File: src/rtl/regfile_mp_scoreboard.sv
// Multi-port register file: registered reads with write-through bypass, highest-port-wins writes,
// and a per-entry busy scoreboard. Build macro ZERO_REG_EN makes entry 0 a hardwired zero.
module regfile_mp_scoreboard #(
    parameter int WIDTH     = 32,
    parameter int DEPTH     = 32,
    parameter int NUM_READ  = 3,
    parameter int NUM_WRITE = 2,
    localparam int AW       = (DEPTH > 1) ? $clog2(DEPTH) : 1
) (
    input  logic                       clk,
    input  logic                       rst,
    input  logic [NUM_WRITE-1:0]       write_en,
    input  logic [NUM_WRITE*AW-1:0]    addr_write,
    input  logic [NUM_WRITE*WIDTH-1:0] data_in,
    input  logic [NUM_READ-1:0]        read_en,
    input  logic [NUM_READ*AW-1:0]     addr_read,
    output logic [NUM_READ*WIDTH-1:0]  data_out,
    output logic [NUM_READ-1:0]        rd_valid,
    output logic [NUM_READ-1:0]        rd_busy,
    input  logic                       rsv_en,
    input  logic [AW-1:0]              rsv_addr,
    output logic [DEPTH-1:0]           busy_vec
);

    localparam logic [AW:0] DEPTH_W = (AW + 1)'(DEPTH);

    logic [WIDTH-1:0]          r_mem [DEPTH];
    logic [DEPTH-1:0]          r_busy;
    logic [NUM_READ*WIDTH-1:0] r_data_out;
    logic [NUM_READ-1:0]       r_rd_valid;
    logic [NUM_READ-1:0]       r_rd_busy;

    logic [AW-1:0]             w_wr_addr [NUM_WRITE];
    logic [WIDTH-1:0]          w_wr_data [NUM_WRITE];
    logic [NUM_WRITE-1:0]      w_wr_ok;
    logic [AW-1:0]             w_rd_addr [NUM_READ];
    logic [WIDTH-1:0]          w_rd_data [NUM_READ];
    logic [NUM_READ-1:0]       w_rd_busy;
    logic                      w_rsv_ok;

    // An address is "live" when it maps to a real, writable entry.
    function automatic logic addr_live(input logic [AW-1:0] a);
        logic ok;
        ok = ({1'b0, a} < DEPTH_W);
`ifdef ZERO_REG_EN
        ok = ok && (a != '0);
`endif
        return ok;
    endfunction

    always_comb begin
        for (int k = 0; k < NUM_WRITE; k++) begin
            w_wr_addr[k] = addr_write[k*AW +: AW];
            w_wr_data[k] = data_in[k*WIDTH +: WIDTH];
            w_wr_ok[k]   = write_en[k] && addr_live(addr_write[k*AW +: AW]);
        end
        w_rsv_ok = rsv_en && addr_live(rsv_addr);
    end

    always_comb begin
        for (int i = 0; i < NUM_READ; i++) begin
            w_rd_addr[i] = addr_read[i*AW +: AW];
        end
    end

    // Read select: ascending port scan so the highest matching write port supplies bypass data.
    always_comb begin
        for (int i = 0; i < NUM_READ; i++) begin
            w_rd_data[i] = '0;
            w_rd_busy[i] = 1'b0;
            if (addr_live(w_rd_addr[i])) begin
                w_rd_data[i] = r_mem[w_rd_addr[i]];
                w_rd_busy[i] = r_busy[w_rd_addr[i]];
            end
            for (int k = 0; k < NUM_WRITE; k++) begin
                if (w_wr_ok[k] && (w_wr_addr[k] == w_rd_addr[i])) begin
                    w_rd_data[i] = w_wr_data[k];
                    w_rd_busy[i] = 1'b0;
                end
            end
        end
    end

    // Later non-blocking assignments override earlier ones: highest write port wins.
    always_ff @(posedge clk) begin
        if (rst) begin
            for (int n = 0; n < DEPTH; n++) begin
                r_mem[n] <= '0;
            end
        end else begin
            for (int k = 0; k < NUM_WRITE; k++) begin
                if (w_wr_ok[k]) begin
                    r_mem[w_wr_addr[k]] <= w_wr_data[k];
                end
            end
        end
    end

    // Reservation is applied after write clears so it wins on the same entry.
    always_ff @(posedge clk) begin
        if (rst) begin
            r_busy <= '0;
        end else begin
            for (int k = 0; k < NUM_WRITE; k++) begin
                if (w_wr_ok[k]) begin
                    r_busy[w_wr_addr[k]] <= 1'b0;
                end
            end
            if (w_rsv_ok) begin
                r_busy[rsv_addr] <= 1'b1;
            end
        end
    end

    always_ff @(posedge clk) begin
        if (rst) begin
            r_data_out <= '0;
            r_rd_valid <= '0;
            r_rd_busy  <= '0;
        end else begin
            for (int i = 0; i < NUM_READ; i++) begin
                r_rd_valid[i] <= read_en[i];
                if (read_en[i]) begin
                    r_data_out[i*WIDTH +: WIDTH] <= w_rd_data[i];
                    r_rd_busy[i]                 <= w_rd_busy[i];
                end
            end
        end
    end

    assign data_out = r_data_out;
    assign rd_valid = r_rd_valid;
    assign rd_busy  = r_rd_busy;
    assign busy_vec = r_busy;

endmodule
File: config.mk
export PLATFORM = ihp-sg13g2
export DESIGN_NAME = regfile_mp_scoreboard
export DESIGN_NICKNAME = d
export VERILOG_FILES = /design/src/rtl/regfile_mp_scoreboard.sv
export SDC_FILE = /design/constraint.sdc
export NUM_CORES = 2
export LEC_CHECK = 0
export ABC_CLOCK_PERIOD_IN_PS = 1700
export BUFFER_PORTS_ARGS = -buffer_cell sg13g2_buf_2
export CORE_MARGIN = 20
export CORE_UTILIZATION = 50
export CTS_BUF_LIST = sg13g2_buf_8 sg13g2_buf_16
export CTS_CLUSTER_SIZE = 8
export DETAILED_ROUTE_END_ITERATION = 8
export GPL_TIMING_DRIVEN = 0
export PLACE_DENSITY = 0.73
export SYNTH_ARGS = -nofsm -noshare
export SYNTH_HDL_FRONTEND = slang
export SYNTH_SLANG_ARGS = --single-unit
File: constraint.sdc
create_clock -name clk -period 1.7 [get_ports clk]
set_input_delay 0.085 -clock clk [delete_from_list [all_inputs] [get_ports clk]]
set_output_delay 0.085 -clock clk [all_outputs]
set_load 0.02 [all_outputs]
==> results.json <==
{
  "crit_path_max_fanout": 8,
  "layout.nets": 11710,
  "final.setup.tns_ns": -40.54,
  "port_buffers": 136,
  "final_hold_viol_count": 0,
  "syn-mean-instance-area_um2": 17.14,
  "tapCellCount": 0,
  "synth_cell_type_count": 38,
  "post_drt_wl_per_cell_um": 66.97,
  "tritoncts": "done",
  "timing.setup.critical_path_class": "input pin to flop",
  "yosys_most_used_dff": "sg13g2_dfrbpq_1",
  "die_x_um": 599.1,
  "synthCells": 9118,
  "cp-startpoint": "addr_read[13]",
  "grt_first_pass_wirelength_um": 979200,
  "worst-slew-pin-transition_ns": 0.8989,
  "cellLeakagePower_nw": 9216,
  "num_vias": 98901,
  "antenna_found_initial": 8,
  "required_worst_endpoint_ns": 2.04,
  "number_of_cells_on_the_worst_reg_to_reg_path": 7,
  "yosys_register_bits": 1158,
  "p_total_mw": 84.54,
  "timing.hold.worst.class": "input pin to flop",
  "critPathCaptureType": "flop",
  "groute.usage.overall_pct": 26.65,
  "final_max_slew_viol_count": 0,
  "die-height_um": 599.1,
  "worstSetupEndpoint": "data_out[80]",
  "drv.max_cap_violation_count": 0,
  "grt_setup_unrepaired": "no",
  "detail_route.drc_violations": 0,
  "detail_route.vias_per_cell": 8.502,
  "detail-route-antenna-nets": 0,
  "hold_ws_ns": 0.1277,
  "period_minus_slack_ns": 2.052,
  "final-setup-viol-count": 475,
  "detail_route.first_pass.iterations": 7,
  "tritoncts_buffers": 194,
  "violations": "fanout limit, setup timing",
  "reg2reg_launch_point": "r_mem[28][16]",
  "core_area_mm2": 0.3105,
  "dp_cells": 11337,
  "hpwl_dp_um": 652500,
  "clock_tree_buf_depth": 4,
  "floorplan.rows": 147,
  "setup_ws_ns": -0.3521,
  "fin_skew_ns": 0.02131,
  "syn2layout_area_growth_pct": 17.98,
  "worst_ep_arrival_time_ns": 2.39,
  "power.density_mw_per_mm2": 458.5,
  "detailedRoute.firstIterationViolations": 18229,
  "worst_setup_hold_path_clk_slew_ns": 0.03,
  "outcome": "finished, violations left",
  "post-route-util_pct": 59.39,
  "drive_above_1_share_pct": 13.55,
  "netlist_area_mm2": 0.1563,
  "setup.reg_to_reg.worst_slack_ns": -0.02,
  "yosysWarnings": 1,
  "rr_endpoint": "data_out[80]",
  "fanout_violations": 3,
  "crit_path_start_kind": "input pin",
  "floorplan.die_area_mm2": 0.3589,
  "io_pins": 236,
  "initial_utilization_pct": 50.34,
  "irDropWorstVdd_mv": 21.48,
  "layout.cells.non_filler": 11632,
  "cts_root_buf": "sg13g2_buf_16",
  "cts_post_setup_buffers_inserted": 0,
  "fmax_mhz": 487.3,
  "max-slew-margin-rel_pct": 64.15,
  "clock_tree.htree_level_count": 5,
  "cts.sink_count": 1158,
  "place_congestion": 0.8025,
  "yosysSeqAreaShare_pct": 36.31,
  "first_global_vias": 84704,
  "gr-total-overflow": 0,
  "clkLatencyLatePin_ns": 0.47,
  "grt_start_max_net_pins": 17,
  "detail_route.wirelength_um": 779000,
  "timing.final.crit_share_pct": 120.7
}
## routing by layer
metal / share of wire [%] / routed length (um) / vias to the layer above / track usage (%)
Metal4: 23 / 183000 / 3871 / 15.92
Metal2: 30 / 233100 / 43888 / 47.47
Metal1: - / - / 37803 / -
Metal5: 8.9 / 68960 / - / 5.970
Metal3: 38 / 294000 / 13339 / 38.89
## cells in the final DEF, fill, tap and decap left out, drive strengths merged
cell type / instances
or2: 5
nand2b: 81
nor4: 2
mux2: 90
tiehi: 1158
xor2: 18
nand2: 1210
a221oi: 65
nor2b: 55
a22oi: 1316
a21o: 8
o21ai: 1172
xnor2: 12
and4: 2
nand3: 67
dlygate4sd3: 75
nor3: 24
buf: 3513
mux4: 869
nor2: 84
a21oi: 98
and2: 34
antennanp: 10
and3: 9
inv: 482
nand3b: 5
nand4: 10
dfrbpq: 1158
## worst min path at each step
stage | from | end | slack, ns | cells past startpoint
final | data_in[24] | r_mem[4][24] | 0.13 | 3
after global routing | data_in[18] | data_out[82] | 0.02 | 3
after CTS | data_in[44] | data_out[76] | 0.0004 | 4
after detailed placement | data_out[20] | data_out[20] | 0.28 | 2
after global placement | data_out[20] | data_out[20] | 0.28 | 2
after floorplan | rd_valid[0] | rd_valid[0] | 0.28 | 0
## through the flow
stage | worst slack, ns | cell area [um2]
2_1_floorplan | 0.4577 | 164700
5_1_grt | 0.0005931 | 184300
3_5_place_dp | -2.345 | 172600
6_report | -0.3521 | 184400
3_3_place_gp | -0.4842 | 165900
4_1_cts | -0.02236 | 184200
## worst max-delay path, stage by stage
cell            delay [ns]
sg13g2_buf_8          0.06
sg13g2_buf_2          0.18
sg13g2_inv_1          0.06
sg13g2_buf_2          0.18
sg13g2_buf_4          0.29
sg13g2_buf_4          0.23
sg13g2_buf_4          0.23
sg13g2_mux4_1         0.27
sg13g2_nand2_1        0.08
sg13g2_nand3_1        0.51
sg13g2_and2_1         0.19
## synthesized netlist by cell type (5+ instances only)
cell type | count | share of area (%)
sg13g2_a21o_1 | 8 | 0.065
sg13g2_a21oi_1 | 97 | 0.56
sg13g2_a221oi_1 | 65 | 0.60
sg13g2_a22oi_1 | 1316 | 9.1
sg13g2_and2_1 | 34 | 0.20
sg13g2_and3_2 | 7 | 0.057
sg13g2_buf_1 | 1307 | 6.1
sg13g2_buf_16 | 9 | 0.26
sg13g2_buf_2 | 392 | 2.3
sg13g2_buf_4 | 385 | 3.6
sg13g2_buf_8 | 149 | 2.2
sg13g2_dfrbpq_1 | 1158 | 36
sg13g2_inv_1 | 479 | 1.7
sg13g2_mux2_1 | 90 | 1.0
sg13g2_mux4_1 | 869 | 21
sg13g2_nand2_1 | 1204 | 5.6
sg13g2_nand2_2 | 6 | 0.042
sg13g2_nand2b_1 | 81 | 0.47
sg13g2_nand3_1 | 67 | 0.39
sg13g2_nand3b_1 | 5 | 0.041
sg13g2_nand4_1 | 10 | 0.070
sg13g2_nor2_1 | 79 | 0.37
sg13g2_nor2_2 | 5 | 0.035
sg13g2_nor2b_1 | 50 | 0.29
sg13g2_nor2b_2 | 5 | 0.041
sg13g2_nor3_1 | 14 | 0.081
sg13g2_nor3_2 | 10 | 0.10
sg13g2_o21ai_1 | 1172 | 6.8
sg13g2_or2_1 | 5 | 0.029
sg13g2_xnor2_1 | 12 | 0.11
sg13g2_xor2_1 | 18 | 0.17
## registers in the layout, summed over array words and instances, names as in the netlist
| signal | count |
|---|---|
| r_mem | 1024 |
| data_out | 96 |
| busy_vec | 32 |
| rd_valid | 3 |
| rd_busy | 3 |
## kinds of logic after synthesis
logic type | count (synthesis) | synth area share, %
flops | 1158 | 36.31
mux | 959 | 22.24
buf+inv | 2723 | 16.12
other cells | 1 | 0.004646
simple gates | 1588 | 7.856
xor+xnor | 30 | 0.2787
compound gates | 2659 | 17.19
## timing repair
item,CTS,global route
gates resized for setup,299,40
hold endpoints to repair,191,2
setup endpoints to repair,562,138
hold buffers,73,2
pin swaps,7,2
## power by group
group | switching, mW | internal [mW]
Sequential | 0.395 | 39.3
Combinational | 10.8 | 6.24
Clock | 9.88 | 17.9
Total | 21.1 | 63.5
## final cells by class
cell class	instances	area, um2
sequential	1158	56730
buffer	2242	22620
clock inverter	1	7.258
timing repair buffer	1137	10050
antenna	10	54.43
tie	1158	8404
inverter	481	2636
multi-input combinational	5236	74390
fill	15755	126100
clock buffer	209	9480
No activity file was read; power rests on OpenSTA's default activity.
